This run uses the ASAP7 PDK with modified .lib files. The gates' delay, capacitance and power values were changed, so the results differ from those of the original ASAP7. The other PDK files (.lef, .gds, wire RC) are unchanged.

## src/rtl/seq_alu.sv

```systemverilog
// Sequential ALU: single-cycle add/sub/logic/shift/inc/dec,
// iterative shift-add multiply and restoring divide.
module seq_alu #(
   parameter int WIDTH = 16
) (
   input  logic               clk,
   input  logic               reset,
   input  logic               start,
   input  logic [3:0]         opcode,
   input  logic [WIDTH-1:0]   operandA,
   input  logic [WIDTH-1:0]   operandB,
   output logic               ready,
   output logic               done,
   output logic [2*WIDTH-1:0] result,
   output logic [3:0]         flags
);

   localparam logic [3:0] OP_ADD = 4'b0001;
   localparam logic [3:0] OP_SUB = 4'b0010;
   localparam logic [3:0] OP_MUL = 4'b0011;
   localparam logic [3:0] OP_DIV = 4'b0100;
   localparam logic [3:0] OP_AND = 4'b0101;
   localparam logic [3:0] OP_OR  = 4'b0110;
   localparam logic [3:0] OP_XOR = 4'b0111;
   localparam logic [3:0] OP_SHL = 4'b1000;
   localparam logic [3:0] OP_SHR = 4'b1001;
   localparam logic [3:0] OP_INC = 4'b1010;
   localparam logic [3:0] OP_DEC = 4'b1011;

   localparam int CW = $clog2(WIDTH) + 1;
   localparam logic [WIDTH-1:0] WLIM = WIDTH'(WIDTH);
   localparam logic [CW-1:0] LAST = CW'(WIDTH - 1);

   typedef enum logic [1:0] {
      IDLE,
      MUL,
      DIV,
      DONE
   } state_t;

   state_t             state;
   logic [CW-1:0]      cnt;
   logic [WIDTH-1:0]   a_q;
   logic [WIDTH-1:0]   b_q;
   logic [2*WIDTH-1:0] work;

   logic [WIDTH-1:0]   hi;
   logic [WIDTH-1:0]   lo;
   logic [WIDTH:0]     ext;
   logic               s_ill;
   logic               s_dbz;
   logic               s_cy;
   logic [3:0]         s_flg;

   logic [WIDTH:0]     mul_sum;
   logic [WIDTH:0]     div_sh;
   logic [WIDTH:0]     div_df;
   logic [2*WIDTH-1:0] mul_next;
   logic [2*WIDTH-1:0] div_next;

   assign ready = (state == IDLE);
   assign done  = (state == DONE);

   // Result and flags of every operation that completes in one cycle.
   always_comb begin
      hi    = '0;
      lo    = '0;
      ext   = '0;
      s_ill = 1'b0;
      s_dbz = 1'b0;
      s_cy  = 1'b0;
      unique case (opcode)
         OP_ADD: begin
            ext  = {1'b0, operandA} + {1'b0, operandB};
            lo   = ext[WIDTH-1:0];
            s_cy = ext[WIDTH];
         end
         OP_SUB: begin
            ext  = {1'b0, operandA} - {1'b0, operandB};
            lo   = ext[WIDTH-1:0];
            s_cy = ext[WIDTH];
         end
         OP_MUL: begin
            lo = '0;
         end
         OP_DIV: begin
            hi    = operandA;
            lo    = '1;
            s_dbz = 1'b1;
         end
         OP_AND: lo = operandA & operandB;
         OP_OR:  lo = operandA | operandB;
         OP_XOR: lo = operandA ^ operandB;
         OP_SHL: begin
            lo = (operandB >= WLIM) ? '0 : (operandA << operandB);
         end
         OP_SHR: begin
            lo = (operandB >= WLIM) ? '0 : (operandA >> operandB);
         end
         OP_INC: begin
            ext  = {1'b0, operandA} + {{WIDTH{1'b0}}, 1'b1};
            lo   = ext[WIDTH-1:0];
            s_cy = ext[WIDTH];
         end
         OP_DEC: begin
            ext  = {1'b0, operandA} - {{WIDTH{1'b0}}, 1'b1};
            lo   = ext[WIDTH-1:0];
            s_cy = ext[WIDTH];
         end
         default: s_ill = 1'b1;
      endcase
      s_flg = {s_ill, s_dbz, s_cy, ({hi, lo} == '0)};
   end

   // One multiply step and one divide step on the shared work register.
   always_comb begin
      mul_sum  = {1'b0, work[2*WIDTH-1:WIDTH]}
               + {1'b0, (work[0] ? a_q : {WIDTH{1'b0}})};
      mul_next = {mul_sum, work[WIDTH-1:1]};
      div_sh   = work[2*WIDTH-1:WIDTH-1];
      div_df   = div_sh - {1'b0, b_q};
      div_next = div_df[WIDTH]
               ? {div_sh[WIDTH-1:0], work[WIDTH-2:0], 1'b0}
               : {div_df[WIDTH-1:0], work[WIDTH-2:0], 1'b1};
   end

   // Control FSM with operand latches, iteration counter and result regs.
   always_ff @(posedge clk or posedge reset) begin
      if (reset) begin
         state  <= IDLE;
         cnt    <= '0;
         a_q    <= '0;
         b_q    <= '0;
         work   <= '0;
         result <= '0;
         flags  <= '0;
      end else begin
         unique case (state)
            IDLE: begin
               if (start) begin
                  cnt <= '0;
                  a_q <= operandA;
                  b_q <= operandB;
                  if (opcode == OP_MUL) begin
                     work  <= {{WIDTH{1'b0}}, operandB};
                     state <= MUL;
                  end else if (opcode == OP_DIV && operandB != '0) begin
                     work  <= {{WIDTH{1'b0}}, operandA};
                     state <= DIV;
                  end else begin
                     result <= {hi, lo};
                     flags  <= s_flg;
                     state  <= DONE;
                  end
               end
            end
            MUL: begin
               work <= mul_next;
               cnt  <= cnt + CW'(1);
               if (cnt == LAST) begin
                  result <= mul_next;
                  flags  <= {3'b000, (mul_next == '0)};
                  state  <= DONE;
               end
            end
            DIV: begin
               work <= div_next;
               cnt  <= cnt + CW'(1);
               if (cnt == LAST) begin
                  result <= div_next;
                  flags  <= {3'b000, (div_next == '0)};
                  state  <= DONE;
               end
            end
            DONE: state <= IDLE;
            default: state <= IDLE;
         endcase
      end
   end

endmodule

```

## config.mk

```make
export PLATFORM = asap7
export DESIGN_NAME = seq_alu
export DESIGN_NICKNAME = d
export VERILOG_FILES = /design/src/rtl/seq_alu.sv
export SDC_FILE = /design/constraint.sdc
export NUM_CORES = 1
export LEC_CHECK = 0
export BC_NLDM_LIB_FILES = /design/modified/asap7sc7p5t_AO_RVT_FF_nldm_211120.lib /design/modified/asap7sc7p5t_INVBUF_RVT_FF_nldm_220122.lib /design/modified/asap7sc7p5t_OA_RVT_FF_nldm_211120.lib /design/modified/asap7sc7p5t_SIMPLE_RVT_FF_nldm_211120.lib /design/modified/asap7sc7p5t_SEQ_RVT_FF_nldm_220123.lib
export BUFFER_PORTS_ARGS = -buffer_cell BUFx4_ASAP7_75t_R
export CORE_AREA = 1 1 18.5 18.7
export CORNER = BC
export DETAILED_ROUTE_END_ITERATION = 8
export DIE_AREA = 0 0 19.5 19.7
export GPL_TIMING_DRIVEN = 0
export PLACE_DENSITY = 0.95
export SLEW_MARGIN = 20
export SYNTH_ARGS = -nofsm -noshare
export SYNTH_HDL_FRONTEND = slang
export SYNTH_SLANG_ARGS = --single-unit
```

## constraint.sdc

```tcl
# times in ps, capacitances in fF
create_clock -name clk -period 802 [get_ports clk]
set_clock_uncertainty 10 [all_clocks]
set_input_delay 120.3 -clock clk [delete_from_list [all_inputs] [get_ports clk]]
set_output_delay 120.3 -clock clk [all_outputs]
set_load 3 [all_outputs]
```

## asap7_excerpts/config.mk

```make
# From asap7/config.mk (excerpt)
# A value set with ?= is a default, which the design's own settings replace.
export DONT_USE_CELLS          = *x1p*_ASAP7* *xp*_ASAP7*
export DONT_USE_CELLS          += SDF* ICG*
export MIN_ROUTING_LAYER       ?= M2
export MIN_CLK_ROUTING_LAYER   ?= M4
export MAX_ROUTING_LAYER       ?= M7
```

## asap7_excerpts/tech.lef

```lef
# From asap7/lef/asap7_tech_1x_201209.lef (excerpt)
LAYER M2
  TYPE ROUTING ;
  DIRECTION HORIZONTAL ;
  WIDTH 0.018 ;
  PITCH 0.045 0.036 ;
END M2
LAYER M3
  TYPE ROUTING ;
  DIRECTION VERTICAL ;
  PITCH 0.036 ;
  WIDTH 0.018 ;
END M3
LAYER M4
  TYPE ROUTING ;
  DIRECTION HORIZONTAL ;
  PITCH 0.048 ;
  WIDTH 0.024 ;
END M4
LAYER M5
  TYPE ROUTING ;
  DIRECTION VERTICAL ;
  PITCH 0.048 ;
  WIDTH 0.024 ;
END M5
LAYER M6
  TYPE ROUTING ;
  DIRECTION HORIZONTAL ;
  PITCH 0.064 ;
  WIDTH 0.032 ;
END M6
LAYER M7
  TYPE ROUTING ;
  DIRECTION VERTICAL ;
  PITCH 0.064 ;
  WIDTH 0.032 ;
  TYPE ROUTING ;
  DIRECTION VERTICAL ;
END M7
# From asap7/lef/asap7sc7p5t_28_R_1x_220121a.lef (excerpt)
SITE asap7sc7p5t
  CLASS CORE ;
  SIZE 0.054 BY 0.270 ;
END asap7sc7p5t
```

## asap7_excerpts/setRC.tcl

```tcl
# From asap7/setRC.tcl (excerpt)
# Resistance in kohm and capacitance in fF, per um of wire. Final timing uses extracted values instead.
set_layer_rc -layer M2 -resistance 4.62311E-02 -capacitance 1.84542E-01
set_layer_rc -layer M3 -resistance 3.63251E-02 -capacitance 1.53955E-01
set_layer_rc -layer M4 -resistance 2.03083E-02 -capacitance 1.89434E-01
set_layer_rc -layer M5 -resistance 1.93005E-02 -capacitance 1.71593E-01
set_layer_rc -layer M6 -resistance 1.18619E-02 -capacitance 1.76146E-01
set_layer_rc -layer M7 -resistance 1.25311E-02 -capacitance 1.47030E-01
set_wire_rc -signal -resistance 3.23151E-02 -capacitance 1.73323E-01
set_wire_rc -clock -resistance 5.13971E-02 -capacitance 1.44549E-01
```

## asap7_excerpts/modified/cells.lib

```liberty
/* modified .lib (not the original values) */
/* Excerpt of the modified library that the flow read. Cells: for some kinds of gate, the type with
   the most total area after synthesis of the first run. It also covers part of the worst setup path
   after synthesis of the first run. Some of that path's arcs have their delay table, with only the
   index points near the path's slews and loads. Of an arc's conditions, only those that set its
   delay on the path are kept. Further tables are examples, with their first few index points only.
   All files have the units and conditions of the first. Other cells, attributes and tables are
   omitted. */
/* /design/modified/asap7sc7p5t_AO_RVT_FF_nldm_211120.lib (modified) */
library (asap7sc7p5t_AO_RVT_FF_nldm_211120) {
  delay_model : table_lookup;
  capacitive_load_unit (1,ff);
  leakage_power_unit : "1pW";
  time_unit : "1ps";
  voltage_unit : "1V";
  nom_voltage : 0.77;
  lu_table_template (delay_template_7x7_x1) {
    variable_1 : input_net_transition;
    variable_2 : total_output_net_capacitance;
  }
  power_lut_template (power_template_7x7_x1) {
    variable_1 : input_transition_time;
    variable_2 : total_output_net_capacitance;
  }
  cell (AO21x1_ASAP7_75t_R) {
    area : 0.08748;
    leakage_power () {
      value : 44.2882;
    }
    pin (Y) {
      direction : output;
      function : "(A1 * A2) + (B)";
      internal_power () {
        related_pin : "B";
        when : "(!A1 * !A2)";
        rise_power (power_template_7x7_x1) {
          index_1 ("5, 10");
          index_2 ("0.72, 1.44");
          values ( \
            "0.209266, 0.219111", \
            "0.199218, 0.207319" \
          );
        }
      }
    }
    pin (A1) {
      direction : input;
      capacitance : 0.77501;
      rise_capacitance : 0.77501;
      fall_capacitance : 0.764496;
    }
    pin (A2) {
      direction : input;
      capacitance : 0.792716;
      rise_capacitance : 0.792716;
      fall_capacitance : 0.792501;
    }
    pin (B) {
      direction : input;
      capacitance : 0.793079;
      rise_capacitance : 0.783523;
      fall_capacitance : 0.793079;
    }
  }
  cell (AOI21x1_ASAP7_75t_R) {
    area : 0.11664;
    pin (Y) {
      direction : output;
      function : "(!A1 * !B) + (!A2 * !B)";
      timing () {
        related_pin : "A2";
        timing_sense : negative_unate;
        timing_type : combinational;
        cell_rise (delay_template_7x7_x1) {
          index_1 ("5, 10, 20");
          index_2 ("1.44, 2.88");
          values ( \
            "7.17283, 9.98572", \
            "8.10373, 10.9142", \
            "9.70148, 12.7398" \
          );
        }
      }
    }
    pin (A1) {
      direction : input;
      capacitance : 1.54974;
      rise_capacitance : 1.5291;
      fall_capacitance : 1.54974;
    }
    pin (A2) {
      direction : input;
      capacitance : 1.36221;
      rise_capacitance : 1.36105;
      fall_capacitance : 1.36221;
    }
    pin (B) {
      direction : input;
      capacitance : 1.55202;
      rise_capacitance : 1.55202;
      fall_capacitance : 1.54891;
    }
  }
}
/* /design/modified/asap7sc7p5t_INVBUF_RVT_FF_nldm_220122.lib (modified) */
library (asap7sc7p5t_INVBUF_RVT_FF_nldm_211120) {
  lu_table_template (delay_template_7x7_x1) {
    variable_1 : input_net_transition;
    variable_2 : total_output_net_capacitance;
  }
  cell (BUFx2_ASAP7_75t_R) {
    area : 0.0729;
    leakage_power () {
      value : 44.3591;
    }
    pin (Y) {
      direction : output;
      function : "A";
      timing () {
        related_pin : "A";
        timing_sense : positive_unate;
        timing_type : combinational;
        cell_rise (delay_template_7x7_x1) {
          index_1 ("5, 10, 20, 40");
          index_2 ("1.44, 2.88, 5.76, 11.52");
          values ( \
            "17.8379, 21.0527, 26.7532, 37.5396", \
            "19.9812, 23.1878, 28.8918, 39.6763", \
            "23.7797, 26.9663, 32.6558, 43.4388", \
            "28.9366, 32.2258, 37.9341, 48.8199" \
          );
        }
      }
    }
    pin (A) {
      direction : input;
      capacitance : 0.54819;
      rise_capacitance : 0.54819;
      fall_capacitance : 0.547871;
    }
  }
  cell (INVx1_ASAP7_75t_R) {
    area : 0.04374;
    leakage_power () {
      value : 15.3296;
    }
    pin (Y) {
      direction : output;
      function : "!A";
      timing () {
        related_pin : "A";
        timing_sense : negative_unate;
        timing_type : combinational;
        cell_rise (delay_template_7x7_x1) {
          index_1 ("5, 10, 20");
          index_2 ("0.72, 1.44");
          values ( \
            "5.5599, 7.67398", \
            "7.14212, 9.4742", \
            "9.38125, 12.479" \
          );
        }
      }
    }
    pin (A) {
      direction : input;
      capacitance : 0.663205;
      rise_capacitance : 0.663168;
      fall_capacitance : 0.663205;
    }
  }
}
/* /design/modified/asap7sc7p5t_OA_RVT_FF_nldm_211120.lib (modified) */
library (asap7sc7p5t_OA_RVT_FF_nldm_211120) {
  lu_table_template (delay_template_7x7_x1) {
    variable_1 : input_net_transition;
    variable_2 : total_output_net_capacitance;
  }
  power_lut_template (power_template_7x7_x1) {
    variable_1 : input_transition_time;
    variable_2 : total_output_net_capacitance;
  }
  cell (OA21x2_ASAP7_75t_R) {
    area : 0.10206;
    leakage_power () {
      value : 81.6912;
    }
    pin (Y) {
      direction : output;
      function : "(A1 * B) + (A2 * B)";
      internal_power () {
        related_pin : "B";
        when : "(!A1 * A2)";
        rise_power (power_template_7x7_x1) {
          index_1 ("5, 10");
          index_2 ("1.44, 2.88");
          values ( \
            "0.300696, 0.314612", \
            "0.292525, 0.305517" \
          );
        }
      }
    }
    pin (A1) {
      direction : input;
      capacitance : 0.575072;
      rise_capacitance : 0.567412;
      fall_capacitance : 0.575072;
    }
    pin (A2) {
      direction : input;
      capacitance : 0.603096;
      rise_capacitance : 0.603096;
      fall_capacitance : 0.603032;
    }
    pin (B) {
      direction : input;
      capacitance : 0.591779;
      rise_capacitance : 0.591779;
      fall_capacitance : 0.585204;
    }
  }
  cell (OAI21x1_ASAP7_75t_R) {
    area : 0.11664;
    pin (Y) {
      direction : output;
      function : "(!A1 * !A2) + (!B)";
      timing () {
        related_pin : "A1";
        timing_sense : negative_unate;
        timing_type : combinational;
        cell_rise (delay_template_7x7_x1) {
          index_1 ("10, 20");
          index_2 ("0.72, 1.44");
          values ( \
            "8.58175, 10.3545", \
            "10.9434, 13.136" \
          );
        }
      }
    }
    pin (A1) {
      direction : input;
      capacitance : 1.15247;
      rise_capacitance : 1.15247;
      fall_capacitance : 1.13918;
    }
    pin (A2) {
      direction : input;
      capacitance : 1.0034;
      rise_capacitance : 1.00218;
      fall_capacitance : 1.0034;
    }
    pin (B) {
      direction : input;
      capacitance : 1.28237;
      rise_capacitance : 1.28179;
      fall_capacitance : 1.28237;
    }
  }
}
/* /design/modified/asap7sc7p5t_SIMPLE_RVT_FF_nldm_211120.lib (modified) */
library (asap7sc7p5t_SIMPLE_RVT_FF_nldm_250407) {
  lu_table_template (delay_template_7x7) {
    variable_1 : input_net_transition;
    variable_2 : total_output_net_capacitance;
  }
  cell (AND2x2_ASAP7_75t_R) {
    area : 0.08748;
    cell_leakage_power : 59.4032;
    leakage_power () {
      value : 59.4032;
    }
    pin (Y) {
      direction : output;
      function : "(A * B)";
      timing () {
        related_pin : "A";
        timing_sense : positive_unate;
        timing_type : combinational;
        cell_rise (delay_template_7x7) {
          index_1 ("10, 20, 40");
          index_2 ("1.44, 2.88");
          values ( \
            "20.7989, 24.1343", \
            "23.1215, 26.4746", \
            "26.4619, 29.8812" \
          );
        }
      }
    }
    pin (A) {
      direction : input;
      capacitance : 0.616424;
      rise_capacitance : 0.616424;
      fall_capacitance : 0.604117;
    }
    pin (B) {
      direction : input;
      capacitance : 0.628942;
      rise_capacitance : 0.627992;
      fall_capacitance : 0.628942;
    }
  }
  cell (AND4x1_ASAP7_75t_R) {
    area : 0.10206;
    pin (Y) {
      direction : output;
      function : "(A * B * C * D)";
      timing () {
        related_pin : "C";
        timing_sense : positive_unate;
        timing_type : combinational;
        cell_rise (delay_template_7x7) {
          index_1 ("5, 10, 20");
          index_2 ("0.72, 1.44, 2.88");
          values ( \
            "28.2332, 32.0714, 38.5131", \
            "29.2331, 33.0744, 39.503", \
            "31.1438, 34.9753, 41.399" \
          );
        }
      }
    }
    pin (A) {
      direction : input;
      capacitance : 0.716773;
      rise_capacitance : 0.715463;
      fall_capacitance : 0.716773;
    }
    pin (B) {
      direction : input;
      capacitance : 0.669106;
      rise_capacitance : 0.669106;
      fall_capacitance : 0.657614;
    }
    pin (C) {
      direction : input;
      capacitance : 0.667201;
      rise_capacitance : 0.667201;
      fall_capacitance : 0.654689;
    }
    pin (D) {
      direction : input;
      capacitance : 0.686761;
      rise_capacitance : 0.686761;
      fall_capacitance : 0.673454;
    }
  }
  cell (MAJx2_ASAP7_75t_R) {
    area : 0.13122;
    cell_leakage_power : 82.0775;
    leakage_power () {
      value : 82.0775;
    }
    pin (Y) {
      direction : output;
      function : "(A * B) + (A * C) + (B * C)";
      timing () {
        related_pin : "C";
        timing_sense : positive_unate;
        timing_type : combinational;
        when : "(!A * B)";
        cell_fall (delay_template_7x7) {
          index_1 ("40, 80, 160");
          index_2 ("1.44, 2.88");
          values ( \
            "34.0189, 37.2751", \
            "41.1135, 44.5526", \
            "51.4566, 55.1655" \
          );
        }
      }
    }
    pin (A) {
      direction : input;
      capacitance : 0.567677;
      rise_capacitance : 0.567677;
      fall_capacitance : 0.567413;
    }
    pin (B) {
      direction : input;
      capacitance : 1.0756;
      rise_capacitance : 1.0661;
      fall_capacitance : 1.0756;
    }
    pin (C) {
      direction : input;
      capacitance : 0.926272;
      rise_capacitance : 0.924079;
      fall_capacitance : 0.926272;
    }
  }
  cell (NAND2x1_ASAP7_75t_R) {
    area : 0.08748;
    cell_leakage_power : 54.0369;
    leakage_power () {
      value : 54.0369;
    }
    pin (Y) {
      direction : output;
      function : "(!A) + (!B)";
      timing () {
        related_pin : "A";
        timing_sense : negative_unate;
        timing_type : combinational;
        cell_rise (delay_template_7x7) {
          index_1 ("5, 10");
          index_2 ("0.72, 1.44");
          values ( \
            "5.9713, 7.51304", \
            "7.23336, 8.78431" \
          );
        }
      }
    }
    pin (A) {
      direction : input;
      capacitance : 1.06819;
      rise_capacitance : 1.06819;
      fall_capacitance : 1.03486;
    }
    pin (B) {
      direction : input;
      capacitance : 1.06974;
      rise_capacitance : 1.06815;
      fall_capacitance : 1.06974;
    }
  }
  cell (NOR2x1_ASAP7_75t_R) {
    area : 0.08748;
    cell_leakage_power : 22.019;
    leakage_power () {
      value : 22.019;
    }
    pin (Y) {
      direction : output;
      function : "(!A * !B)";
      timing () {
        related_pin : "A";
        timing_sense : negative_unate;
        timing_type : combinational;
        cell_rise (delay_template_7x7) {
          index_1 ("5, 10");
          index_2 ("0.72, 1.44, 2.88");
          values ( \
            "6.58985, 8.42458, 12.0131", \
            "7.77353, 9.66682, 13.2732" \
          );
        }
      }
    }
    pin (A) {
      direction : input;
      capacitance : 1.01318;
      rise_capacitance : 0.979058;
      fall_capacitance : 1.01318;
    }
    pin (B) {
      direction : input;
      capacitance : 1.0269;
      rise_capacitance : 1.0269;
      fall_capacitance : 1.02507;
    }
  }
  cell (OR3x1_ASAP7_75t_R) {
    area : 0.08748;
    cell_leakage_power : 54.605;
    leakage_power () {
      value : 54.605;
    }
    pin (Y) {
      direction : output;
      function : "(A) + (B) + (C)";
      timing () {
        related_pin : "A";
        timing_sense : positive_unate;
        timing_type : combinational;
        cell_rise (delay_template_7x7) {
          index_1 ("5, 10");
          index_2 ("0.72, 1.44");
          values ( \
            "9.78582, 11.8248", \
            "11.1644, 13.2059" \
          );
        }
      }
    }
    pin (A) {
      direction : input;
      capacitance : 0.699454;
      rise_capacitance : 0.699454;
      fall_capacitance : 0.69814;
    }
    pin (B) {
      direction : input;
      capacitance : 0.65611;
      rise_capacitance : 0.643562;
      fall_capacitance : 0.65611;
    }
    pin (C) {
      direction : input;
      capacitance : 0.691507;
      rise_capacitance : 0.677484;
      fall_capacitance : 0.691507;
    }
  }
  cell (TIEHIx1_ASAP7_75t_R) {
    area : 0.04374;
    cell_leakage_power : 0.475665;
    leakage_power () {
      value : 0.475665;
    }
    pin (H) {
      direction : output;
      function : "1";
    }
  }
  cell (XNOR2x2_ASAP7_75t_R) {
    area : 0.16038;
    cell_leakage_power : 75.6389;
    leakage_power () {
      value : 75.6389;
    }
    pin (Y) {
      direction : output;
      function : "(A * B) + (!A * !B)";
      timing () {
        related_pin : "A";
        timing_sense : non_unate;
        timing_type : combinational;
        cell_rise (delay_template_7x7) {
          index_1 ("5, 10");
          index_2 ("1.44, 2.88");
          values ( \
            "25.2971, 28.0633", \
            "26.7067, 29.4795" \
          );
        }
      }
    }
    pin (A) {
      direction : input;
      capacitance : 1.10388;
      rise_capacitance : 1.09735;
      fall_capacitance : 1.10388;
    }
    pin (B) {
      direction : input;
      capacitance : 1.03463;
      rise_capacitance : 1.03463;
      fall_capacitance : 0.936581;
    }
  }
}
/* /design/modified/asap7sc7p5t_SEQ_RVT_FF_nldm_220123.lib (modified) */
library (asap7sc7p5t_SEQ_RVT_FF_nldm_220123) {
  lu_table_template (delay_template_7x7) {
    variable_1 : input_net_transition;
    variable_2 : total_output_net_capacitance;
  }
  power_lut_template (passive_power_template_7x1) {
    variable_1 : input_transition_time;
  }
  cell (DFFASRHQNx1_ASAP7_75t_R) {
    area : 0.37908;
    leakage_power () {
      value : 152.537;
    }
    pin (QN) {
      direction : output;
      function : "IQN";
      timing () {
        related_pin : "CLK";
        timing_sense : non_unate;
        timing_type : rising_edge;
        cell_rise (delay_template_7x7) {
          index_1 ("5, 10, 20");
          index_2 ("0.72, 1.44, 2.88");
          values ( \
            "51.7215, 56.6661, 64.8276", \
            "53.8426, 58.8014, 66.9668", \
            "57.6335, 62.5929, 70.7575" \
          );
        }
      }
    }
    pin (CLK) {
      direction : input;
      capacitance : 0.613845;
      rise_capacitance : 0.613845;
      fall_capacitance : 0.613609;
      internal_power () {
        when : "(!D * !RESETN * !SETN * !QN)";
        rise_power (passive_power_template_7x1) {
          index_1 ("5, 10");
          values ( \
            "0.558615, 0.550532" \
          );
        }
      }
    }
    pin (D) {
      direction : input;
      capacitance : 0.760583;
      rise_capacitance : 0.760583;
      fall_capacitance : 0.757023;
    }
    pin (RESETN) {
      direction : input;
      capacitance : 0.979549;
      rise_capacitance : 0.979549;
      fall_capacitance : 0.97637;
    }
    pin (SETN) {
      direction : input;
      capacitance : 1.42064;
      rise_capacitance : 1.41777;
      fall_capacitance : 1.42064;
    }
    ff (IQN,IQNN) {
      clear : "!SETN";
      clocked_on : "CLK";
      next_state : "!D";
      preset : "!RESETN";
    }
  }
}
```

The following results are with the modified .lib, not the original.
# Word level (Yosys, flattened, before mapping)
# Cells that the tools add are included.
op_classes:
  addsub: 7
  order_cmp: 1
  eq_ne: 22
  shift: 2
  muxes: 32
  bitwise: 3
  n_reduce_logical: 15
ops:
  columns: ["operator", "n"]
  rows:
  - ["2-to-1 mux 32 bit", 9]
  - ["one-hot mux 32 bit (3 select lines)", 2]
  - ["one-hot mux 16 bit (10 select lines)", 1]
  - ["logical NOT 32 bit", 3]
  - ["2-to-1 mux 16 bit", 4]
  - ["adder 16 x 16 -> 17 bit", 2]
  - ["2-to-1 mux 4 bit", 5]
  - ["adder 16 x 1 -> 17 bit (second input constant)", 1]
  - ["subtractor 16 x 1 -> 17 bit (second input constant)", 1]
  - ["subtractor 16 x 16 -> 17 bit", 1]
  - ["subtractor 17 x 16 -> 17 bit", 1]
  - ["bitwise AND 16 bit", 1]
  - ["equality test 4 x 3 -> 1 bit (second input constant)", 4]
  - ["equality test 4 bit (second input constant)", 4]
  - [">= comparator 16 x 5 -> 1 bit (second input constant)", 1]
  - ["OR 16 bit", 1]
  - ["nonzero test 16 bit", 1]
  - ["left shift 16 x 16 -> 16 bit", 1]
  - ["right shift 16 x 16 -> 16 bit", 1]
  - ["XOR 16 bit", 1]
  - ["one-hot mux 4 bit (3 select lines)", 1]
  - ["OR reduction 11 bit", 1]
  - ["!= test 2 bit (second input constant)", 5]
  - ["one-hot mux 5 bit (2 select lines)", 1]
  - ["21 further kinds", 29]
totals:
  regBits: 107
  input_bits: 39
  output_inout_bits: 38
  elab_cells: 89

# Longest topological paths before layout
# Gate-level depths: netlist of the first run.
depth:
  depth_word: 8
  depth_mapped: 17
  depth_no_buf: 16

# Worst setup path before layout of the first run
# No wires, ideal clock.
synth_path:
  path_kind: "input to register"
  from: "input operandB[0]"
  to: "register flags[0]"
  setup_time_ps: 21.2
  arrival_ps: 536.7
  required_time_ps: 770.8
  slack_ps: 234.1
  stages: 16
  n_path_buf: 3
  path_cell_list: "BUFx2 BUFx2 BUFx2 AND2x2 FAx1 MAJx2 AOI21x1 OA221x2 OA211x2 AND2x2 AND4x1 AND5x1 AND5x1 AND5x1 AOI211x1 OAI21x1"
synth_via:
  elab_chain_len: 8
  elab_cells_between_ends: 20
  cone_classes: "add/sub: 2; order compare: 1; eq/ne: 1; shift: 2; mux: 7; bitwise: 3; reduce/logical: 4"
synth_rtl:
  columns: ["element", "line_no", "text"]
  rows:
  - ["start, declared", "11", "input logic [WIDTH-1:0] operandB,"]
  - [">= comparator 16 x 5 -> 1 bit (tied with other cells)", "95, 98", null]
  - ["2-to-1 mux 16 bit (on tied branches)", "98, 95", null]
  - ["one-hot mux 16 bit (10 select lines)", "72", "unique case (opcode)"]
  - ["logical NOT 32 bit", "112", "s_flg = {s_ill, s_dbz, s_cy, ({hi, lo} == '0)};"]
  - ["2-to-1 mux 4 bit", "147", "end else if (opcode == OP_DIV && operandB != '0) begin"]
  - ["2-to-1 mux 4 bit", "144", "if (opcode == OP_MUL) begin"]
  - ["2-to-1 mux 4 bit", "140", "if (start) begin"]
  - ["one-hot mux 4 bit (3 select lines)", "138", "unique case (state)"]
  - ["end signal, assigned", "152", "flags <= s_flg;"]
  - ["end signal, assigned", "162", "flags <= {3'b000, (mul_next == '0)};"]
  - ["end signal, assigned", "171", "flags <= {3'b000, (div_next == '0)};"]
  - ["end, declared", "15", "output logic [3:0] flags"]
# Parallel ways exist; a longest one is shown, timed or not. The select of a mux whose other input is x is not followed.
# A chain may end at the register's enable or synchronous reset.

# Final worst setup path of the first run
# Ends and elaborated chain as after synthesis.

# The excerpt's cells in the synthesized netlist of the first run
synth_cells_by_type:
  columns: ["cell", "n", "area_um2"]
  rows:
  - ["DFFASRHQNx1", 107, 40.562]
  - ["AO21x1", 158, 13.822]
  - ["OA21x2", 134, 13.676]
  - ["NAND2x1", 151, 13.209]
  - ["XNOR2x2", 82, 13.151]
  - ["BUFx2", 150, 10.935]
  - ["AND2x2", 87, 7.611]
  - ["OR3x1", 75, 6.561]
  - ["INVx1", 123, 5.380]
  - ["MAJx2", 33, 4.330]
  - ["OAI21x1", 32, 3.732]
  - ["NOR2x1", 40, 3.499]
  - ["AND4x1", 29, 2.960]
  - ["AOI21x1", 23, 2.683]
  - ["TIEHIx1", 1, 0.044]
  - ["types not in the excerpt (32)", 507, 63.379]
  - ["total", 1732, 205.534]

# Worst setup path after synthesis of the first run, arc by arc
# No wires, ideal clock.
synth_path_start:
  path_kind: "input to register"
  port_arrival_ps: 120.3
synth_arcs:
  columns: ["cell", "arc", "edges", "input_slew_ps", "fanout", "output_load_fF", "cell_delay_ps", "t_out_ps"]
  rows:
  - ["BUFx2", "A -> Y", "rise -> rise", 0.0, 10, 7.32, 27.5, 147.8]
  - ["BUFx2", "A -> Y", "rise -> rise", 34.1, 10, 5.39, 35.6, 183.5]
  - ["BUFx2", "A -> Y", "rise -> rise", 27.1, 10, 6.06, 35.1, 218.5]
  - ["AND2x2", "A -> Y", "rise -> rise", 29.5, 1, 1.42, 24.7, 243.2]
  - ["FAx1", "CI -> CON", "rise -> fall", 12.4, 3, 2.70, 26.8, 270.0]
  - ["MAJx2", "C -> Y", "fall -> fall", 48.8, 2, 2.03, 36.9, 306.9]
  - ["AOI21x1", "A2 -> Y", "fall -> rise", 13.4, 2, 2.09, 9.9, 316.9]
  - ["OA221x2", "A1 -> Y", "rise -> rise", 13.9, 1, 0.50, 15.1, 332.0]
  - ["OA211x2", "A1 -> Y", "rise -> rise", 5.7, 2, 1.68, 18.8, 350.8]
  - ["AND2x2", "A -> Y", "rise -> rise", 10.3, 1, 0.67, 19.1, 369.9]
  - ["AND4x1", "C -> Y", "rise -> rise", 8.3, 1, 0.57, 28.1, 398.0]
  - ["AND5x1", "C -> Y", "rise -> rise", 12.8, 1, 0.57, 38.5, 436.5]
  - ["AND5x1", "C -> Y", "rise -> rise", 15.2, 1, 0.57, 39.0, 475.6]
  - ["AND5x1", "D -> Y", "rise -> rise", 15.2, 1, 1.32, 42.7, 518.3]
  - ["AOI211x1", "C -> Y", "rise -> fall", 21.0, 1, 1.14, 8.2, 526.5]
  - ["OAI21x1", "A1 -> Y", "fall -> rise", 16.2, 1, 0.76, 10.2, 536.7]
synth_path_end:
  arrival_ps: 536.7
  required_time_ps: 770.8
  slack_ps: 234.1

The following results are with the modified .lib, not the original.
==> flow_summary_export.csv, run 1 <==
group,metric,value,unit
outcome,outcome,"finished clean",
die,die_area,384,um2
setup_path,path_class,"in -> reg",
clocking,clock_latency,79,ps
drt,wire_per_inst,2.86,um
yosys,yosysUniqueCellTypes,47,
die,io_pins,77,
yosys,synth_flop_cell,"DFFASRHQNx1",
sta,fin_crit,544,ps
sta,hold_violations,0,
die,die_h,19.7,um
drt,m3_length,3.03,mm
placement,place_inst,2027,
yosys,synth-warning-count,1,
yosys,yosys-top-cells-area,"DFFASRHQNx1 20%, AO21x1 6.7%, OA21x2 6.7%",
clocking,ctsResizeCount,0,
placement,io_buffers,57,
clocking,cts.sinks,107,
final_layout,antenna_cells,0,
clocking,clk_path_buf_depth,2,
power,irDropWorstVdd,4.89,mV
placement,dp_hpwl,4.63,mm
final_layout,multi_input_area,146,um2
setup_path,cp_data_required_time,850,ps
final_layout,finalNonFillerCells,2043,
clocking,cts-root-buf,"BUFx4",
global_routing,gr-total-overflow,0,
drt,dr.pass1.iters,4,
final_layout,fin_nets,1951,
clocking,htreeDepth,3,
drt,via_count,18900,
yosys,yosysMostFrequentCell,"AO21x1",
sta,fin_crit_sh,67.9,%
yosys,netlist_top_cells_count,"158 x AO21x1, 151 x NAND2x1, 150 x BUFx2, 134 x OA21x2, 123 x INVx1",
yosys,ys_seq_area_share,19.7,%
setup_path,r2r_end,"flags[0]$_DFFE_PP0P_",
sta,drv_slew,0,
drt,drc,0,
final_layout,drive_above_1_share,41.7,%
drt,totalWireLength,5.85,mm
setup_path,r2r_slack,266,ps
final_layout,n_fill_cell,1436,
run,maxCapViolCount,0,
sta,rsz0062_at_grt,"false",
sta,tns,0,ps
yosys,yosys.area.top_type,"DFFASRHQNx1",
drt,drtIter0Drc,629,
yosys,syn_area,206,um2
setup_path,end_kind,"flip-flop",
drt,ant_nets,0,
drt,wl_m4,947,um
clocking,postCtsSetupRepairBufs,0,
die,num_rows,65,
sta,tightestPinTransition,129,ps
setup_path,crit_chain,"BUFx2, BUFx2, BUFx2, AND2x2, FAx1, MAJx2, AOI21x1, AOI221x1, OA211x2, AND2x2, AND4x1, AND5x1, AND5x1, AND5x1, AOI211x1, OAI21x1",
clocking,cts_tree,"done",
drt,via_per_inst,9.24,
clocking,cts_hold_buf,0,
clocking,cts_buffers,9,
worst_hold_path,hold_path.class,"in -> async",
yosys,synthArstFlopShare,100,%
clocking,clkTransAtPathRegs,43,ps
global_routing,grtUsageTotal,17.8,%
setup_path,cp.arrival,593,ps
yosys,syn_avg_cell_area,0.119,um2
global_routing,grt_max_degree,51,
final_layout,areaGrowthSynthToFinish,8.59,%
sta,slew_headroom,59.5,%
die,initial_utilization,67.1,%
sta,setup_viol,0,
die,core,306,um2
die,die_x,19.5,um
setup_path,crit_path_max_fanout,10,
final_layout,seqCellArea,40.6,um2
setup_path,reg2reg_from,"work[15]$_DFFE_PP0P_",
yosys,yosys.area.top_type_share,19.7,%
global_routing,grt_pass1_vias,16300,
drt,wirelength_m2,1.50,mm
power,powerDensity,13900,mW/mm2
setup_path,reg2reg_depth,15,
yosys,ys_seq_elements,107,
setup_path,cpPeakStageDelay,48,ps
sta,fmax,1840,MHz
setup_path,worst_path_max_delay_cell,"BUFx2",
global_routing,grt_pass1_wl,8.68,mm
power,leakagePower,84.1,nW
yosys,netlist_instances,1732,
placement,gp_congestion,0.634,
setup_path,start_kind,"primary input",
-- placed cells by master (no fill, tap or decap), types with 33 or more instances in the layout --
cell | synthesis | routed
MAJx2 | 33 | 33
BUFx2 | 150 | 150
OR3x1 | 75 | 75
AND3x1 | 57 | 57
NOR2x1 | 40 | 40
INVx1 | 123 | 122
OA211x2 | 94 | 94
OA21x2 | 134 | 134
OR2x2 | 49 | 49
BUFx4 | 0 | 66
AO21x1 | 158 | 158
AND2x2 | 87 | 87
AO221x1 | 37 | 37
OR4x1 | 55 | 55
TIEHIx1 | 1 | 107
NAND2x1 | 151 | 151
XNOR2x2 | 82 | 82
DFFASRHQNx1 | 107 | 107
-- worst max-delay path by stage --
| stage | from | end | slack, ps |
|---|---|---|---|
| floorplan | operandB[0] | flags[0]$_DFFE_PP0P_ | 234 |
| global placement | operandB[0] | flags[0]$_DFFE_PP0P_ | 190 |
| detailed placement | operandB[0] | flags[0]$_DFFE_PP0P_ | 186 |
| CTS | operandB[0] | flags[0]$_DFFE_PP0P_ | 265 |
| global route | operandB[0] | flags[0]$_DFFE_PP0P_ | 254 |
| finish | operandB[0] | flags[0]$_DFFE_PP0P_ | 258 |
-- report_power, final --
part	internal, W	switching (W)
registers	0.000587	0.0000819
clock network	0.0000571	0.0000905
logic	0.00133	0.000970
total	0.00197	0.00114
-- stage by stage --
stage               hold slack, ps  area [um2]  worst slack, ps  total power [W]  utilization [%]
floorplan                     39.9         210              234          0.00267                -
CTS                           37.5         223              265          0.00308             72.9
finish                        37.1         223              258          0.00311             72.9
global route                  33.8         223              254          0.00316             72.9
global placement              41.2         220              190          0.00291             71.8
detailed placement            41.6         220              186          0.00293             72.0
-- sequential cells by signal, indices dropped and copies added (netlist names) --
| register | count |
|---|---|
| a_q | 16 |
| b_q | 16 |
| cnt | 5 |
| flags | 4 |
| result | 32 |
| state | 2 |
| work | 32 |
-- cells by family (layout without fill, tap and decap cells) --
family / count (synthesis) / count (layout) / share of synthesized area [%]
xor gates and xnor gates: 95 / 95 / 7.41
buffers and inverters: 300 / 375 / 9.17
AOI/OAI and AO/OA: 607 / 607 / 34.8
and+or+nand+nor: 585 / 585 / 26.4
DFF: 107 / 107 / 19.7
other: 1 / 107 / 0.0213
adders and majority gates: 37 / 37 / 2.50
-- worst max-delay path, delay by kind of cell --
kind | cells | cell delay, ps
and+or+nand+nor | 6 | 216
buffers and inverters | 3 | 120
adders and majority gates | 2 | 72
AOI/OAI and AO/OA | 5 | 60
-- final cells by class --
| class | instances | share of cell area, % |
|---|---|---|
| multi-input cells | 1324 | 65.4 |
| flip-flops and latches | 107 | 18.2 |
| plain buffers | 175 | 5.98 |
| repair buffers | 59 | 2.89 |
| inverters | 125 | 2.48 |
| tie cells | 107 | 2.10 |
| well taps | 130 | 1.70 |
| clock inverters | 6 | 0.666 |
| clock buffers | 10 | 0.555 |
-- per-layer routing --
metal / vias to the layer above / share of wire, % / global-route usage [%]
M3: 2162 / 52 / 39.7
M4: 335 / 16 / 3.75
M2: 9859 / 26 / 35.6
M1: 6513 / - / -
M5: 4 / 6.3 / 6.80
M6: 0 / 0 / 0
M7: - / 0 / 0
(Power assumes the default switching activity.)
==> run 2, diff against run 1 <==
--- a/config.mk
+++ b/config.mk
@@ -7,12 +7,12 @@
 export LEC_CHECK = 0
 export BC_NLDM_LIB_FILES = /design/modified/asap7sc7p5t_AO_RVT_FF_nldm_211120.lib /design/modified/asap7sc7p5t_INVBUF_RVT_FF_nldm_220122.lib /design/modified/asap7sc7p5t_OA_RVT_FF_nldm_211120.lib /design/modified/asap7sc7p5t_SIMPLE_RVT_FF_nldm_211120.lib /design/modified/asap7sc7p5t_SEQ_RVT_FF_nldm_220123.lib
 export BUFFER_PORTS_ARGS = -buffer_cell BUFx4_ASAP7_75t_R
-export CORE_AREA = 1 1 18.5 18.7
+export CORE_AREA = 1 1 20.1 20.3
 export CORNER = BC
 export DETAILED_ROUTE_END_ITERATION = 8
-export DIE_AREA = 0 0 19.5 19.7
+export DIE_AREA = 0 0 21.1 21.3
 export GPL_TIMING_DRIVEN = 0
-export PLACE_DENSITY = 0.95
+export PLACE_DENSITY = 0.89
 export SLEW_MARGIN = 20
 export SYNTH_ARGS = -nofsm -noshare
 export SYNTH_HDL_FRONTEND = slang
==> constraint.sdc (replaced) <==
# times in ps, capacitances in fF
create_clock -name clk -period 445 [get_ports clk]
set_clock_uncertainty 10 [all_clocks]
set_input_delay 66.75 -clock clk [delete_from_list [all_inputs] [get_ports clk]]
set_output_delay 66.75 -clock clk [all_outputs]
set_load 3 [all_outputs]
The following results are with the modified .lib, not the original.
==> run 2 against run 1 <==
Against the previous run:
- critical endpoint unchanged
- die area rose by 17%
- the flow now finishes with violations (negative setup slack)
- critical path depth fell by 1
- core utilization fell by 10 points
- clock power rose by 76%
- flip-flop and latch count did not move
- largest cell class unchanged
- largest power group unchanged
- worst hold slack got worse by 31 ps
- via count rose by 0.72%
- register-to-register slack got worse by 290 ps
- global-route usage fell by 1.9 points
==> flow_summary_export.csv, run 2 (synthesis results as in run 1) <==
group,metric,value,unit
outcome,outcome,"finished with violations",
outcome,violations,"negative setup slack",
sta,setup_viol,18,
final_layout,finalNonFillerCells,2093,
die,die_x,21.1,um
placement,place_ws,-81.6,ps
worst_hold_path,whs_endpoint,"state[1]$_DFFE_PP0P_",
setup_path,end_kind,"flip-flop",
clocking,htreeDepth,3,
drt,wire_per_inst,2.95,um
die,die_h,21.3,um
final_layout,drive_above_1_share,43.2,%
drt,drtIter0Drc,618,
sta,layout_setup_ws,-22.7,ps
drt,totalWireLength,6.17,mm
sta,drv_slew,0,
die,die_area,449,um2
sta,fmax,2140,MHz
placement,gp_congestion,0.685,
power,power,0.00592,W
final_layout,areaGrowthSynthToFinish,11.0,%
placement,placed_area,222,um2
setup_path,r2r_slack,-23,ps
final_layout,antenna_cells,0,
sta,slew_headroom,63.7,%
sta,fin_crit,468,ps
worst_hold_path,hold_path.class,"in -> reg",
sta,tightestPinTransition,116,ps
global_routing,grt_max_degree,42,
final_layout,reg_top3,"result: 32 flops, work: 32 flops",
clocking,clock_latency,78,ps
worst_hold_path,min_from,"start",
final_layout,fin_nets,1990,
clocking,cts_tree,"done",
die,num_rows,71,
drt,via_count,19000,
setup_path,start_kind,"flip-flop",
setup_path,r2r_end,"flags[0]$_DFFE_PP0P_",
power,irDropWorstVdd,10.0,mV
global_routing,grtUsageTotal,15.9,%
final_layout,multi_input_area,147,um2
setup_path,crit_path_max_fanout,6,
drt,dr.pass1.iters,6,
clocking,cts_buffers,9,
sta,fin_crit_sh,105,%
drt,drc,0,
final_layout,seqCellArea,40.6,um2
global_routing,grt_pass1_vias,16400,
drt,ant_nets,0,
sta,whs,5.61,ps
setup_path,reg2reg_depth,15,
setup_path,reg2reg_from,"work[15]$_DFFE_PP0P_",
sta,hold_violations,0,
drt,via_per_inst,9.08,
die,io_pins,77,
clocking,clkTransAtPathRegs,36,ps
setup_path,cp.arrival,517,ps
placement,io_buffers,57,
die,initial_utilization,56.2,%
power,leakagePower,87.0,nW
setup_path,cp_data_required_time,495,ps
final_layout,layout_common_cells,"156 x AO21x1, 151 x NAND2x1, 146 x BUFx2, 134 x OA21x2, 122 x INVx1",
clocking,cts-root-buf,"BUFx4",
die,core,365,um2
placement,place_inst,2039,
clocking,cts.sinks,107,
run,maxCapViolCount,0,
worst_hold_path,holdPathStages,3,
placement,dp_hpwl,4.78,mm
global_routing,grt_pass1_wl,9.08,mm
setup_path,path_class,"reg -> reg",
global_routing,gr-total-overflow,0,
power,powerDensity,25900,mW/mm2
final_layout,final_cell_area,228,um2
sta,rsz0062_at_grt,"true",
final_layout,n_fill_cell,1747,
final_layout,layout_commonest_cell,"AO21x1",
clocking,clk_path_buf_depth,2,
[run 2: cell types whose count changed in the layout (fill, tap and decap cells not counted), moves of 2 or more]
cell          delta
BUFx12f          +4
INVx3            -2
BUFx4f           +2
AO22x1           -2
AND2x2           -8
AO21x1           -2
CKINVDCx5p33     -2
AND2x4           +8
BUFx6f           +7
AO21x2           +2
BUFx2            -4
AO22x2           +2
BUFx3           +32
[run 2: worst max-delay path: stages, from the launching register on]
cell	delay, ps
DFFASRHQNx1	66
BUFx6f	25
AND2x4	19
FAx1	24
MAJx2	33
AND4x1	34
OA31x2	26
AOI221x1	15
OR4x2	37
AND3x4	29
BUFx12f	22
AND2x4	20
XNOR2x2	27
AND4x1	35
AOI211x1	14
OAI21x1	11
[run 2: power by group]
part,switching (W),internal (W),total (W)
sequential,0.000150,0.00106,0.00121
combinational,0.00181,0.00263,0.00445
clock,0.000150,0.000109,0.000260
[run 2: worst max-delay path by stage]
stage | from | to | depth (start not counted)
after floorplan | work[16]$_DFFE_PP0P_ | flags[0]$_DFFE_PP0P_ | 16
after global placement | operandA[0] | flags[0]$_DFFE_PP0P_ | 17
after detailed placement | operandA[0] | flags[0]$_DFFE_PP0P_ | 17
after CTS | work[15]$_DFFE_PP0P_ | flags[0]$_DFFE_PP0P_ | 16
after global routing | work[15]$_DFFE_PP0P_ | flags[0]$_DFFE_PP0P_ | 15
final | work[15]$_DFFE_PP0P_ | flags[0]$_DFFE_PP0P_ | 15
[run 2: layout make-up]
type                    count  area share [%]
clock inverters             3           0.249
clock buffers              12           0.645
tie cells                 107            2.05
well taps                 142            1.81
plain buffers             175            6.29
multi-input cells        1324            64.4
repair buffers             98            4.40
inverters                 125            2.43
flip-flops and latches    107            17.8
[run 2: through the flow]
stage,utilization [%],TNS [ps]
3_3_place_gp,60.5,-728
6_report,62.5,-169
2_1_floorplan,-,-54.3
5_1_grt,62.5,-280
4_1_cts,62.2,-36.6
3_5_place_dp,60.7,-747
[run 2: what timing repair did]
action / in CTS / in global routing
hold buffers: 1 / 3
setup endpoints to repair: 18 / 21
endpoints found under the hold margin: 29 / 3
resized for setup: 20 / 3
pin swaps: 30 / 10
setup buffers: 30 / 5
[run 2: per-layer routing]
| metal | GRT usage (%) | up-vias | wire length, um |
|---|---|---|---|
| M1 | - | 6589 | - |
| M5 | 5.31 | 6 | 320 |
| M7 | 0 | - | 0 |
| M3 | 33.3 | 2214 | 3060 |
| M4 | 4.05 | 304 | 1120 |
| M6 | 0 | 0 | 5 |
| M2 | 34.6 | 9896 | 1660 |
==> run 3, diff against run 2 <==
--- a/config.mk
+++ b/config.mk
@@ -12,7 +12,7 @@
 export DETAILED_ROUTE_END_ITERATION = 8
 export DIE_AREA = 0 0 21.1 21.3
 export GPL_TIMING_DRIVEN = 0
-export PLACE_DENSITY = 0.89
+export PLACE_DENSITY = 0.79
 export SLEW_MARGIN = 20
 export SYNTH_ARGS = -nofsm -noshare
 export SYNTH_HDL_FRONTEND = slang
The following results are with the modified .lib, not the original.
==> run 3 against run 2 <==
Against the previous run:
- the run still ends with negative setup slack unresolved
- global-route usage increased by 0.41 points
- register-to-register slack worse by 6 ps
- combinational power hardly changed
- clock-buffer cell count is 1 lower
- design area decreased by 0.19%
- largest cell class unchanged
- clock power is 3% lower
- sequential power about the same
- via count is essentially flat
- core utilization decreased by 0.12 points
- critical endpoint unchanged
- critical path type unchanged
==> flow_summary_export.csv, run 3 (synthesis results as in run 1) <==
group,metric,value,unit
outcome,outcome,"finished with violations",
outcome,violations,"negative setup slack",
sta,tns,-223,ps
setup_path,path_class,"reg -> reg",
drt,drc,0,
sta,drv_slew,0,
worst_hold_path,hold_path.class,"in -> reg",
final_layout,layout_commonest_cell,"AO21x1",
clocking,clock_latency,77,ps
sta,tightestPinTransition,154,ps
drt,wirelength_m2,1.89,mm
drt,drtIter0Drc,609,
placement,gp_congestion,0.672,
setup_path,cpPeakStageDelay,67,ps
power,power,0.00591,W
sta,fin_crit,473,ps
sta,fin_crit_sh,106,%
sta,hold_violations,0,
final_layout,layout_common_cells,"156 x AO21x1, 151 x NAND2x1, 146 x BUFx2, 134 x OA21x2, 122 x INVx1",
final_layout,areaGrowthSynthToFinish,10.8,%
final_layout,finalNonFillerCells,2088,
sta,layout_setup_ws,-28.5,ps
setup_path,crit_path_max_fanout,5,
setup_path,cp.arrival,522,ps
drt,via_per_inst,9.11,
drt,via_count,19000,
drt,m3_length,3.06,mm
final_layout,reg_top3,"result: 32 flops, work: 32 flops",
clocking,cts_buffers,9,
setup_path,crit_start,"work[15]$_DFFE_PP0P_",
die,core,365,um2
power,irDropWorstVdd,9.33,mV
drt,dr.pass1.iters,4,
setup_path,cp_data_required_time,494,ps
setup_path,start_kind,"flip-flop",
sta,rsz0062_at_grt,"true",
drt,wl_m4,1.07,mm
clocking,cts.sinks,107,
clocking,clkTransAtPathRegs,38,ps
final_layout,antenna_cells,0,
placement,place_inst,2039,
global_routing,grt_pass1_wl,9.25,mm
clocking,htreeDepth,3,
drt,wire_per_inst,3.02,um
sta,setup_viol,14,
global_routing,gr-total-overflow,0,
setup_path,worst_path_max_delay_cell,"DFFASRHQNx1",
power,leakagePower,86.9,nW
worst_hold_path,min_from,"start",
placement,io_buffers,57,
die,die_h,21.3,um
final_layout,drive_above_1_share,43.1,%
clocking,cts-root-buf,"BUFx4",
placement,place_ws,-86.7,ps
setup_path,reg2reg_from,"work[15]$_DFFE_PP0P_",
sta,fmax,2110,MHz
global_routing,grt_pass1_vias,16100,
sta,slew_headroom,51.8,%
run,maxCapViolCount,0,
setup_path,end_kind,"flip-flop",
die,die_area,449,um2
placement,dp_hpwl,4.89,mm
setup_path,crit_chain,"BUFx6f, AND2x4, FAx1, MAJx2, AND4x1, OA31x2, AOI221x1, OR4x2, AND3x4, BUFx12f, AND2x4, XNOR2x2, AND4x1, AOI211x1, OAI21x1",
final_layout,fin_nets,1984,
die,num_rows,71,
drt,ant_nets,0,
power,powerDensity,25900,mW/mm2
global_routing,grtUsageTotal,16.3,%
drt,totalWireLength,6.30,mm
die,io_pins,77,
die,initial_utilization,56.2,%
die,die_x,21.1,um
clocking,clk_path_buf_depth,2,
global_routing,grt_max_degree,49,
clocking,cts_tree,"done",
==> run 3: path summary, 6_finish.rpt <==
| path | cells past startpoint | slack, ps | end |
|---|---|---|---|
| hold / removal | 3 | 6 | state[1]$_DFFE_PP0P_ |
| hold reg to reg | 1 | 44 | result[9]$_DFFE_PP0P_ |
| max in group asynchronous | 6 | 257 | b_q[7]$_DFFE_PP0P_ |
| setup / recovery | 15 | -28 | flags[0]$_DFFE_PP0P_ |
| setup reg to reg | 15 | -28 | flags[0]$_DFFE_PP0P_ |
| min in group asynchronous | 4 | 19 | result[5]$_DFFE_PP0P_ |
==> run 3: area by class of cell <==
type,count,area [um2]
buffer,175,14.3
clock buffer,11,1.33
clock inverter,5,0.685
fill,1966,138
inverter,125,5.54
multi-input combinational,1324,147
sequential,107,40.6
tap,142,4.14
tie,107,4.68
timing repair buffer,92,9.64
==> run 3: where the power goes <==
group	internal (W)	total [W]	switching (W)
sequential	0.00106	0.00121	0.000148
combinational	0.00263	0.00445	0.00182
clock	0.000101	0.000252	0.000152
==> run 3: stage by stage <==
step	util, %	area [um2]	hold slack (ps)
2_1_floorplan	-	211	39.9
3_5_place_dp	60.7	222	41.6
5_1_grt	62.3	228	2.10
4_1_cts	62.2	227	0.120
6_report	62.3	228	6.40
3_3_place_gp	60.5	221	41.7
==> run 3: routing by layer <==
layer	vias up	part of all wire (%)	GRT usage (%)
M7	-	0.19	0.275
M2	10200	30	36.2
M1	6579	-	-
M3	1995	49	33.5
M6	10	0.13	0.0961
M5	17	4.1	4.30
M4	237	17	5.09
==> run 3: repair_timing <==
action | CTS | global route
hold buffers | 1 | 3
setup buffers | 27 | 2
pin swaps | 23 | 8
setup endpoints to repair | 20 | 19
resized for setup | 25 | 5
endpoints found under the hold margin | 25 | 5
==> run 3: critical path: cells and delay by family, from the launching register on <==
kind                       cells  cell delay, ps
xor gates and xnor gates       1              28
buffers and inverters          2              47
DFF                            1              67
and+or+nand+nor                6             175
AOI/OAI and AO/OA              4              67
adders and majority gates      2              55
